==> config.mk <==
export PLATFORM = asap7
export DESIGN_NAME = au_serial_seq_flat
export DESIGN_NICKNAME = d
export VERILOG_FILES = /design/src/rtl/au_serial_seq_if.sv /design/src/rtl/au_serial_seq.sv /design/src/flat_wrapper.sv
export SDC_FILE = /design/constraint.sdc
export NUM_CORES = 1
export LEC_CHECK = 0
export BUFFER_PORTS_ARGS = -buffer_cell BUFx4_ASAP7_75t_R
export CAP_MARGIN = 0
export CORE_MARGIN = 1
export CORE_UTILIZATION = 40
export CORNER = BC
export DETAILED_ROUTE_END_ITERATION = 8
export GPL_ROUTABILITY_DRIVEN = 0
export PLACE_DENSITY = 0.69
export SLEW_MARGIN = 30
export SYNTH_ARGS = -nofsm -noshare
export SYNTH_HDL_FRONTEND = slang
export SYNTH_SLANG_ARGS = --single-unit
export TNS_END_PERCENT = 100
==> constraint.sdc <==
# times in ps, capacitances in fF
create_clock -name clk -period 190 [get_ports clk]
set_input_delay 57 -clock clk [delete_from_list [all_inputs] [get_ports clk]]
set_output_delay 57 -clock clk [all_outputs]
set_load 1 [all_outputs]
==> src/rtl/au_serial_seq_if.sv <==
// au_serial_seq_if: operand/control bundle between an operand source (master) and the serial sequencer (slave)
interface au_serial_seq_if #(parameter int WIDTH = 8);
    logic             start;
    logic [WIDTH-1:0] a;
    logic [WIDTH-1:0] b;
    logic [1:0]       sel;
    logic             cin;
    logic             busy;
    logic             done;
    logic [WIDTH-1:0] result;
    logic             cout;
    logic             ovf;

    modport master (output start, a, b, sel, cin, input busy, done, result, cout, ovf);
    modport slave  (input start, a, b, sel, cin, output busy, done, result, cout, ovf);
endinterface

==> src/rtl/au_serial_seq.sv <==
// au_serial_seq: bit-serial add/sub/inc/dec built from a 1-bit AU slice, LSB first, one bit per clock
// Defining AU_SERIAL_OVF_EN builds the registered signed-overflow flag; otherwise ovf is tied low.
module au_serial_seq #(
    parameter int WIDTH = 8
) (
    input  logic           clk,
    input  logic           rst_n,
    au_serial_seq_if.slave bus
);
    localparam int CW = $clog2(WIDTH);

    typedef enum logic [1:0] {IDLE, SHIFT, DONE} state_t;

    state_t           r_state, w_next;
    logic [WIDTH-1:0] r_a, r_b, r_sr, r_result;
    logic [1:0]       r_sel;
    logic             r_c, r_cout;
    logic [CW-1:0]    r_cnt;
    logic             w_y, w_d, w_cn, w_last, w_busy, w_done, w_fin;
    logic [WIDTH-1:0] w_sr_next;

    // sel[1] forces Y to the constant sel[0]; otherwise Y is b optionally inverted by sel[0]
    assign w_y       = r_sel[1] ? r_sel[0] : r_b[0] ^ r_sel[0];
    assign w_d       = r_a[0] ^ w_y ^ r_c;
    assign w_cn      = (r_a[0] & w_y) | (r_a[0] & r_c) | (w_y & r_c);
    assign w_last    = r_cnt == CW'(WIDTH - 1);
    assign w_fin     = w_busy && w_last;
    assign w_sr_next = {w_d, r_sr[WIDTH-1:1]};

    always_ff @(posedge clk or negedge rst_n) begin
        if (!rst_n)
            r_state <= IDLE;
        else
            r_state <= w_next;
    end

    always_comb begin
        w_busy = r_state == SHIFT;
        w_done = r_state == DONE;
        w_next = (r_state == IDLE && bus.start) ? SHIFT :
                 (w_busy && w_last)             ? DONE  :
                 w_done                         ? IDLE  : r_state;
    end

    always_ff @(posedge clk or negedge rst_n) begin
        if (!rst_n) begin
            r_a      <= '0;
            r_b      <= '0;
            r_sr     <= '0;
            r_sel    <= '0;
            r_c      <= 1'b0;
            r_cnt    <= '0;
            r_result <= '0;
            r_cout   <= 1'b0;
        end else if (r_state == IDLE && bus.start) begin
            r_a   <= bus.a;
            r_b   <= bus.b;
            r_sel <= bus.sel;
            r_c   <= bus.cin;
            r_cnt <= '0;
        end else if (w_busy) begin
            r_a   <= r_a >> 1;
            r_b   <= r_b >> 1;
            r_sr  <= w_sr_next;
            r_c   <= w_cn;
            r_cnt <= w_last ? '0 : r_cnt + CW'(1);
            if (w_last) begin
                r_result <= w_sr_next;
                r_cout   <= w_cn;
            end
        end
    end

`ifdef AU_SERIAL_OVF_EN
    logic r_ovf;

    // carry into the MSB is r_c on the final step; ovf is that XOR the MSB carry-out
    always_ff @(posedge clk or negedge rst_n) begin
        if (!rst_n)
            r_ovf <= 1'b0;
        else if (w_fin)
            r_ovf <= r_c ^ w_cn;
    end

    assign bus.ovf = r_ovf;
`else
    assign bus.ovf = 1'b0;
`endif

    assign bus.busy   = w_busy;
    assign bus.done   = w_done;
    assign bus.result = r_result;
    assign bus.cout   = r_cout;
endmodule

==> src/flat_wrapper.sv <==
// flat-port wrapper written by rule: the top's interface ports become plain ports
module au_serial_seq_flat 
#(
    parameter int WIDTH = 8
)
  (clk, rst_n, bus_start, bus_a, bus_b, bus_sel, bus_cin, bus_busy, bus_done, bus_result, bus_cout, bus_ovf);
  au_serial_seq_if #(.WIDTH(WIDTH)) bus_i ();
  input  logic clk;
  input  logic rst_n;
  input wire logic [$bits(bus_i.start)-1:0] bus_start;
  input wire logic [$bits(bus_i.a)-1:0] bus_a;
  input wire logic [$bits(bus_i.b)-1:0] bus_b;
  input wire logic [$bits(bus_i.sel)-1:0] bus_sel;
  input wire logic [$bits(bus_i.cin)-1:0] bus_cin;
  output wire logic [$bits(bus_i.busy)-1:0] bus_busy;
  output wire logic [$bits(bus_i.done)-1:0] bus_done;
  output wire logic [$bits(bus_i.result)-1:0] bus_result;
  output wire logic [$bits(bus_i.cout)-1:0] bus_cout;
  output wire logic [$bits(bus_i.ovf)-1:0] bus_ovf;
  assign bus_i.start = bus_start;
  assign bus_i.a = bus_a;
  assign bus_i.b = bus_b;
  assign bus_i.sel = bus_sel;
  assign bus_i.cin = bus_cin;
  assign bus_busy = bus_i.busy;
  assign bus_done = bus_i.done;
  assign bus_result = bus_i.result;
  assign bus_cout = bus_i.cout;
  assign bus_ovf = bus_i.ovf;
  au_serial_seq #(.WIDTH(WIDTH)) u_core (.clk(clk), .rst_n(rst_n), .bus(bus_i));
endmodule
==> summary.md, run 1 <==
| Metric | Value |
|---|---|
| Sequential share of power | 36.4% |
| R2R setup slack | 7 ps |
| Pin count of the biggest net entering global routing | between 40 and 50 |
| Synth area leaders | DFFASRHQNx1 51%, AO22x1 15%, AOI21x1 5.5% |
| Clock Pin Slew Worst Setup and Hold Paths | around 26 ps |
| Synth cell count leaders | 40 x DFFASRHQNx1, 34 x AO22x1, 30 x INVx1 |
| IO Pins | 34 |
| Dpl ws | 16.8 ps |
| Critical Path RT | 133 ps |
| Die area | roughly 110 µm² |
| DRC violations left | 0 |
| Setup_tns | -1.64 ps |
| Share of the synthesized area in the top cell type | 51.0% |
| Max-slew violations | 0 |
| Failing checks | setup timing |
| Total Routing Usage GR | 5.90% |
| CTS root buf | BUFx2 |
| Hold WS | 28.8 ps |
| Hpwl dp | 370 µm |
| CTS tree | built |
| Initial DRC Count | 34 |
| Final hold violation count | 0 |
| Leading register cell type out of synthesis | DFFASRHQNx1 |
| Clock latency on the worst-skew pair | 38 ps |
| Gate power share | a little over half |
| Pwr Density | 45300 mW/mm² |
| CTS buffer count | 5 |
| Drt total wl | between 500 and 600 µm |
| Synthesis warning total | 1 |
| Clock network power share | 10.4% |
| Unrepaired setup endpoints after global routing | yes |
| PortBufs | 32 |
| Maximum vdd ir drop | 9.89 mV |
| Initial Utilization | around two fifths |
| First-pass GRT wire length | 850 µm |
| Total power | 1700 µW |
| CP arrival | around 130 ps |
| Worst rel slew slack | around three quarters |
| Post-DR wirelength/cell | approximately 1.5 µm |
| Status | finished, violations left |
| Post-CTS Hold Fix Bufs | 0 |
| FF+latch count, synth | 40 |
| Via count | 2020 |
| M4 wire length | roughly 40 µm |
| Fin crit share | 101% |
| Worst Skew | 3.96 ps |
| Die height | 10.6 µm |
| P&R area growth vs syn | 25.7% |
| R2R cell count | 6 |
| Vias in the first global route | 1817 |
| GRT overflow | 0 |
| Setup violations, final | 1 |
| CP peak stage delay | roughly 51 ps |
| # rows | 31 |
| Die W | 10.6 µm |
| Register area share after synthesis | about half |
| Reg-to-reg critical path endpoint | u_core.bus.cout |
| Max Cap Viol | 0 |
| Tightest Hold Check Type | in -> async |
| Synth Cell Area | 29.7 µm² |
| Antenna Violating Nets Remaining | 0 |
| Worst setup EP type | primary output |
| Top cell type by total area after synthesis | DFFASRHQNx1 |
| Yosys cell types | 27 |
| CTS Sinks | 40 |
| Async set-reset flop share out of synthesis | 100% |
| Routed M3 length | 255 µm |
| Dpl cell area | 36.2 µm² |
| Ant diodes | 0 |
| Worst Max-Slew Pin Slew | 73.9 ps |
| Sw power | 622 µW |
| CP Class | reg -> out |
| Most common cell in the synthesized netlist | DFFASRHQNx1 |
| FMAX | roughly 5.2 GHz |
| Setup ws final | -1.64 ps |
| Via density | 6.01 |
| Final nets | ~300 |
| Pre-antenna DRT Iters | 2 |
| Minimum clock period | approximately 190 ps |
| CP Max Fanout | 2 |
| Clock buffer depth | 2 |
| Most common cell on crit path | BUFx6f |
| Mean post-synth cell area | roughly 0.15 µm² |
| Pleak | 0.0169 µW |
| DRT M2 WL | 201 µm |
| H-tree depth | 2 |
| Top layer in use | M5 |
| Critical R2R Launch | u_core.r_state[0] |
| Share of post-route cells with drive strength above 1 | 29.2% |
| # fillers | between 300 and 400 |
| Slowest cell on crit path | DFFASRHQNx1 |
| Synthesized instance count | around 190 |
| Fin area | around 37 µm² |
| Int Pwr | 1070 µW |
| Critical path, cell by cell | BUFx6f, NAND2x2, INVx5, BUFx6f |
| CP Launch Type | flip-flop |
| Core footprint | 71.9 µm² |
| Switching Share | approximately 37% |
[worst max-delay path by stage]
stage                      startpoint                   end  depth (start not counted)
global placement    u_core.r_state[1]  u_core.bus.result[7]                          5
CTS                 u_core.r_state[1]              bus_busy                          4
detailed placement  u_core.r_state[1]       u_core.bus.cout                          5
floorplan           u_core.r_state[0]              bus_busy                          4
finish              u_core.r_state[1]              bus_busy                          4
global route        u_core.r_state[1]              bus_busy                          4
[cells by family (layout without fill, tap and decap cells)]
family	Yosys count	after routing	share of synthesized area [%]
AOI/OAI and AO/OA	76	76	29.5
xor gates and xnor gates	1	1	0.539
adders and majority gates	1	1	0.686
buffers and inverters	43	85	8.87
DFF	40	40	51.0
other	2	41	0.294
and+or+nand+nor	30	30	9.12
[stage by stage]
step / utilization, % / cells
final: 52.0 / 336
after global routing: 52.0 / 336
after CTS: 52.0 / 336
after detailed placement: 50.4 / 325
after global placement: 50.4 / 325
after floorplan: - / 232
[worst max-delay path, delay by kind of cell (launching register included)]
family	cells	cell delay, ps
simple gates	1	10
buf+inv	3	35
flops	1	51
[routing by layer]
layer	global-route usage (%)	vias up
M4	1.96	23
M7	0	-
M1	-	773
M2	13.9	1121
M6	0	0
M3	11.0	103
M5	2.04	0
[layout by cell type, fill, tap and decap left out, drive strengths merged, types with 2 or more instances in the layout]
cell / count
BUF: 53
DFFASRHQN: 40
TIEHI: 40
AO22: 34
INV: 32
AO21: 21
AOI21: 14
AND2: 9
AND3: 7
NOR2: 5
OA21: 4
OAI21: 3
NAND2: 3
OR3: 3
OR2: 2
[flip-flops by register name (all words and copies together), names as in the netlist]
name and cells:
u_core.bus.cout 1, u_core.r_sr 7, u_core.r_c 1, u_core.r_state 2, u_core.r_sel 2, u_core.bus.result 8
u_core.r_cnt 3, u_core.r_b 8, u_core.r_a 8
[power groups by stage]
stage	clock, µW	combinational, µW	sequential [µW]
2_1_floorplan	0	703	626
5_1_grt	186	947	627
3_3_place_gp	0	859	627
3_5_place_dp	0	864	628
4_1_cts	178	905	618
6_report	176	903	617
[final cells by class]
type	instances	area, µm²	share of cell area (%)
flip-flops and latches	40	15.2	40.5
multi-input cells	108	11.9	31.7
repair buffers	46	4.61	12.3
well taps	62	1.81	4.83
tie cells	41	1.79	4.80
inverters	32	1.50	4.02
clock buffers	7	0.671	1.79
[timing repair]
item	CTS	global route
setup endpoints to repair	2	2
setup buffers	4	0
gates resized for setup	5	1
pin swaps	2	1
Power figures use the tool's default switching activity.
==> run 2: changes to the inputs <==
--- a/config.mk
+++ b/config.mk
@@ -5,6 +5,7 @@
 export SDC_FILE = /design/constraint.sdc
 export NUM_CORES = 1
 export LEC_CHECK = 0
+export ABC_CLOCK_PERIOD_IN_PS = 200
 export BUFFER_PORTS_ARGS = -buffer_cell BUFx4_ASAP7_75t_R
 export CAP_MARGIN = 0
 export CORE_MARGIN = 1
==> constraint.sdc (replaced) <==
# times in ps, capacitances in fF
create_clock -name clk -period 200 [get_ports clk]
set_input_delay 60 -clock clk [delete_from_list [all_inputs] [get_ports clk]]
set_output_delay 60 -clock clk [all_outputs]
set_load 1 [all_outputs]
==> summary.md, run 2 (synthesis results as in run 1) <==
| Metric | Value |
|---|---|
| Die W | 10.6 µm (unchanged) |
| Via count | 2029 (+0.45%) |
| Routed M3 length | 242 µm (-5.1%) |
| Final hold violation count | 0 (unchanged) |
| Antenna Violating Nets Remaining | 0 (unchanged) |
| Drt total wl | 521 µm (+0.39%) |
| Via density | 6.02 (+0.15%) |
| # rows | 31 (unchanged) |
| Pre-antenna DRT Iters | 2 (unchanged) |
| Ant diodes | 0 (unchanged) |
| Gate power share | 52.6% (-0.6 points) |
| Total Routing Usage GR | 6.07% (+0.17 points) |
| PortBufs | 32 (unchanged) |
| Share of post-route cells with drive strength above 1 | 29.5% (+0.26 points) |
| Post-CTS Hold Fix Bufs | 0 (unchanged) |
| Critical path, cell by cell | INVx2, AND2x4, BUFx6f |
| Worst setup EP type | primary output |
| CTS buffer count | 5 (unchanged) |
| GRT overflow | 0 (unchanged) |
| Sequential share of power | 36.3% (about the same) |
| CTS tree | built |
| Hpwl dp | 366 µm (-0.97%) |
| Max-slew violations | 0 (unchanged) |
| CP Class | reg -> out |
| CP Launch Type | flip-flop |
| Maximum vdd ir drop | 8.63 mV (-13%) |
| Tightest Hold Check Type | in -> async |
| Clock latency on the worst-skew pair | 39 ps (about the same) |
| Die height | 10.6 µm (unchanged) |
| P&R area growth vs syn | 26.2% |
| Die area | 113 µm² (unchanged) |
| First-pass GRT wire length | 877 µm (+3.2%) |
| Dpl ws | 23.4 ps (+6.60 ps) |
| Hold WS | 29.7 ps (+0.898 ps) |
| Non-Filler Instances | 337 (+0.30%) |
| WP buf/inv | 2 (-1) |
| Unrepaired setup endpoints after global routing | yes |
| CTS root buf | BUFx2 |
| Minimum clock period | around 200 ps |
| Dpl cells | 324 (-0.31%) |
| CP Max Fanout | 4 (+2) |
| Worst Max-Slew Pin Slew | 79.4 ps (+5.52 ps) |
| Initial DRC Count | 39 (+15%) |
| Sw power | 598 µW (-3.9%) |
| Clock buffer depth | 2 (unchanged) |
| Pin count of the biggest net entering global routing | 41 (unchanged) |
| Commonest non-fill, non-tap cells in the layout | 40 x DFFASRHQNx1, 40 x TIEHIx1, 34 x AO22x1 |
| Slowest cell on crit path | DFFASRHQNx1 |
| Int Pwr | 1020 µW (-4.6%) |
| Worst rel slew slack | 75.2% (-1.7 points) |
| M4 wire length | 42 µm (+5.0%) |
| Switching Share | 36.9% (+0.19 points) |
| Core footprint | 71.9 µm² (unchanged) |
| Critical Path RT | 140 ps (+7 ps) |
| Setup ws final | 1.84 ps (+3.47 ps) |
| Initial Utilization | 41.4% (unchanged) |
| Status | finished clean |
| CP peak stage delay | 60 ps (+9 ps) |
| Top layer in use | M5 |
| Clock network power share | 11.2% (+0.8 points) |
| Final nets | 297 (unchanged) |
| Pleak | 0.0170 µW (+0.86%) |
| Worst Skew | 3.57 ps (-0.394 ps) |
| R2R setup slack | 12 ps (+5 ps) |
| Vias in the first global route | 1924 (+5.9%) |
| IO Pins | 34 (unchanged) |
| H-tree depth | 2 (unchanged) |
| DRC violations left | 0 (unchanged) |
| # fillers | 416 (+5.6%) |
| FMAX | about 5.0 GHz |
| Delay-heaviest family, CP | flip-flops |
| Fin crit share | just under 100% |
| DRT M2 WL | 213 µm (+6.0%) |
| Post-DR wirelength/cell | 1.55 µm (about the same) |
| Clock Pin Slew Worst Setup and Hold Paths | 27 ps (about the same) |
| Setup violations, final | 0 (-1) |
| CP arrival | 138 ps (+4 ps) |
| Final Core Density | 52.2% (+0.20 points) |
| Total power | 1620 µW (-4.4%) |
| CTS Sinks | 40 (unchanged) |
| Pwr Density | 43200 mW/mm² (-4.7%) |
| Max Cap Viol | 0 (unchanged) |
## run 2: cell types whose count changed in the layout (fill, tap and decap cells not counted)
cell    previous run  this run
AND2x2             9         8
AND2x4             0         1
BUFx12             1         0
BUFx2              6         5
BUFx3             13        14
BUFx4f             1         0
BUFx8              0         2
INVx3              1         2
## run 2: worst paths after layout
kind | startpoint | endpoint | depth (start not counted)
setup / recovery | u_core.r_state[1] | bus_done | 3
hold / removal | rst_n | u_core.r_a[1] | 1
setup reg to reg | u_core.r_state[1] | u_core.bus.result[3] | 6
hold reg to reg | u_core.r_sr[5] | u_core.bus.result[4] | 1
max in group asynchronous | rst_n | u_core.r_sr[5] | 1
min in group clk | bus_sel[1] | u_core.r_sel[1] | 2
## run 2: stage by stage
stage                     instance area, µm²  setup TNS [ps]
after floorplan                         31.4               0
after global placement                  36.2               0
after detailed placement                36.2               0
after CTS                               37.3               0
after global routing                    37.5           -3.26
final                                   37.5               0
## run 2: final cells by class
type / instances / area [µm²] / share of cell area, %
Inverter: 32 / 1.50 / 4.00
Tap cell: 62 / 1.81 / 4.82
Timing Repair Buffer: 46 / 4.58 / 12.2
Tie cell: 41 / 1.79 / 4.78
Clock inverter: 1 / 0.0729 / 0.194
Multi-Input combinational cell: 108 / 11.9 / 31.7
Sequential cell: 40 / 15.2 / 40.4
Clock buffer: 7 / 0.714 / 1.90
## run 2: routing by layer
| layer | vias up | track usage (%) |
|---|---|---|
| M1 | 774 | - |
| M2 | 1140 | 14.5 |
| M3 | 93 | 11.3 |
| M4 | 22 | 1.74 |
| M5 | 0 | 2.34 |
| M6 | 0 | 0 |
| M7 | - | 0 |
## run 2: worst reg2reg max path, delay by kind of cell (launching register included)
family | cells | stage delay (ps)
buf+inv | 3 | 40
compound gates | 1 | 9
simple gates | 2 | 65
flops | 1 | 59
## run 2: what timing repair did
item / CTS / global route
pin swaps: 1 / 2
setup endpoints to repair: 2 / 2
setup buffers: 4 / 1
endpoints found under the hold margin: 0 / 0
gates resized for setup: 3 / 3
## run 2: power by group through the flow
stage / logic, µW / registers (µW) / clock network, µW
global placement: 801 / 599 / 0
floorplan: 668 / 595 / 0
detailed placement: 808 / 601 / 0
finish: 852 / 588 / 181
CTS: 842 / 589 / 183
global route: 896 / 598 / 191
==> run 3: changes to the inputs <==
==> constraint.sdc (replaced) <==
# times in ps, capacitances in fF
create_clock -name clk -period 200 [get_ports clk]
set_input_delay 60 -clock clk [delete_from_list [all_inputs] [get_ports clk]]
set_output_delay 60 -clock clk [all_outputs]
set_load 2 [all_outputs]
==> summary.md, run 3 (synthesis results as in run 1) <==
| Metric | Value |
|---|---|
| Unrepaired setup endpoints after global routing | yes |
| Setup violations, final | 1 (+1) |
| Minimum clock period | 202 ps (+3.70 ps) |
| CTS root buf | BUFx2 |
| Max Cap Viol | 0 (unchanged) |
| Final nets | 300 (+1.0%) |
| Pin count of the biggest net entering global routing | 41 (unchanged) |
| Fin crit share | 101% (+1.8 points) |
| Via count | 2038 (+0.44%) |
| CP Max Fanout | 3 (-1) |
| Pwr Density | 43800 mW/mm² (+1.5%) |
| Critical Path RT | 140 ps (about the same) |
| Clock Pin Slew Worst Setup and Hold Paths | 26 ps (about the same) |
| Clock latency on the worst-skew pair | 39 ps (about the same) |
| Ant diodes | 0 (unchanged) |
| Worst rel slew slack | 74.2% (-0.99 points) |
| Die height | 10.6 µm (unchanged) |
| Vias in the first global route | 1953 (+1.5%) |
| Drt total wl | 529 µm (+1.5%) |
| Hpwl dp | 364 µm (-0.74%) |
| Antenna Violating Nets Remaining | 0 (unchanged) |
| Dpl ws | 21.6 ps (-1.78 ps) |
| GRT overflow | 0 (unchanged) |
| Maximum vdd ir drop | 8.90 mV (+3.1%) |
| CP Launch Type | flip-flop |
| P&R area growth vs syn | 27.0% |
| Final hold violation count | 0 (unchanged) |
| CTS Sinks | 40 (unchanged) |
| Total power | 1660 µW (+2.1%) |
| Commonest non-fill, non-tap cells in the layout | 40 x DFFASRHQNx1, 40 x TIEHIx1, 34 x AO22x1 |
| R2R cell count | 6 (unchanged) |
| CP arrival | 142 ps (+4 ps) |
| Post-DR wirelength/cell | 1.56 µm (+0.64%) |
| Worst setup EP type | primary output |
| Die W | 10.6 µm (unchanged) |
| Initial Utilization | 41.4% (unchanged) |
| First-pass GRT wire length | 870 µm (-0.80%) |
| H-tree depth | 2 (unchanged) |
| Critical R2R Launch | u_core.r_state[1] |
| Non-Filler Instances | 340 (+0.89%) |
| Core footprint | 71.9 µm² (unchanged) |
| R2R setup slack | 13 ps (about the same) |
| Share of post-route cells with drive strength above 1 | 30.2% (+0.76 points) |
| Clock buffer depth | 2 (unchanged) |
| Max-slew violations | 0 (unchanged) |
| DRC violations left | 0 (unchanged) |
| CP Class | reg -> out |
| CTS buffer count | 5 (unchanged) |
| Hold WS | 28.3 ps (-1.41 ps) |
| Pre-antenna DRT Iters | 3 (+1) |
| # rows | 31 (unchanged) |
| CTS tree | built |
| Worst Max-Slew Pin Slew | 82.6 ps (+3.17 ps) |
| PortBufs | 32 (unchanged) |
| Failing checks | setup timing |
| Die area | 113 µm² (unchanged) |
| Setup ws final | -1.86 ps (-3.70 ps) |
| Worst Skew | 3.15 ps (-0.418 ps) |
| Via density | 5.99 (-0.44%) |
| IO Pins | 34 (unchanged) |
| Tightest Hold Check Type | in -> async |
| Total Routing Usage GR | 6.00% (-0.071 points) |
| Pleak | 0.0172 µW (+0.86%) |
| FMAX | 4.95 GHz (-1.8%) |
| Initial DRC Count | 26 (-33%) |
| Dpl cells | 324 (unchanged) |
| Reg-to-reg critical path endpoint | u_core.bus.cout |
| Status | finished, violations left |
| Post-CTS Hold Fix Bufs | 0 (unchanged) |
## run 3: cell count changes in the layout (fill, tap and decap cells not counted)
cell / previous run / this run
BUFx3: 14 / 17
BUFx4: 30 / 31
BUFx6f: 2 / 1
## run 3: layout make-up
| class | count | area (µm²) |
|---|---|---|
| fill | 407 | 34.1 |
| tie | 41 | 1.79 |
| clock inverter | 1 | 0.0729 |
| clock buffer | 7 | 0.714 |
| inverter | 32 | 1.50 |
| sequential | 40 | 15.2 |
| multi-input combinational | 108 | 11.9 |
| tap | 62 | 1.81 |
| timing repair buffer | 49 | 4.80 |
## run 3: per-layer routing
metal  up-vias  wire length, µm  track usage (%)  share of wire [%]
M7           -                0                0                  0
M3          98              254             12.0                 48
M4          23               44             1.78                8.3
M1         780                -                -                  -
M2        1137              210             13.2                 40
M6           0                0                0                  0
M5           0               21             2.30                4.0
## run 3: timing repair
action	in CTS	in global routing
endpoints found under the setup margin	2	2
pin swaps	1	1
hold endpoints to repair	0	0
setup buffers	6	2
resized for setup	3	1
## run 3: worst max path at each step
stage                           start        to  slack [ps]  depth (start not counted)
CTS                 u_core.r_state[1]  bus_busy          -3                          4
global placement    u_core.r_state[1]  bus_done          24                          3
detailed placement  u_core.r_state[1]  bus_done          22                          3
floorplan           u_core.r_state[0]  bus_busy          18                          4
global route        u_core.r_state[1]  bus_busy          -6                          4
finish              u_core.r_state[1]  bus_busy          -2                          4
## run 3: worst max-delay path, stage by stage (launching register included)
cell,delay (ps)
DFFASRHQNx1,52
BUFx3,20
NAND2x2,11
INVx5,6
BUFx6f,12
## run 3: where the power goes
| part | switching (µW) | total, µW | internal [µW] |
|---|---|---|---|
| Combinational | 430 | 892 | 462 |
| Sequential | 87.3 | 583 | 495 |
| Clock | 99.7 | 181 | 81.5 |
| Total | 617 | 1660 | 1040 |
## run 3: stage by stage
stage	area [µm²]	util [%]	setup TNS (ps)
3_5_place_dp	36.2	50.3	0
2_1_floorplan	31.4	-	0
5_1_grt	37.8	52.5	-5.81
4_1_cts	37.5	52.2	-2.89
3_3_place_gp	36.2	50.3	0
6_report	37.8	52.5	-1.86
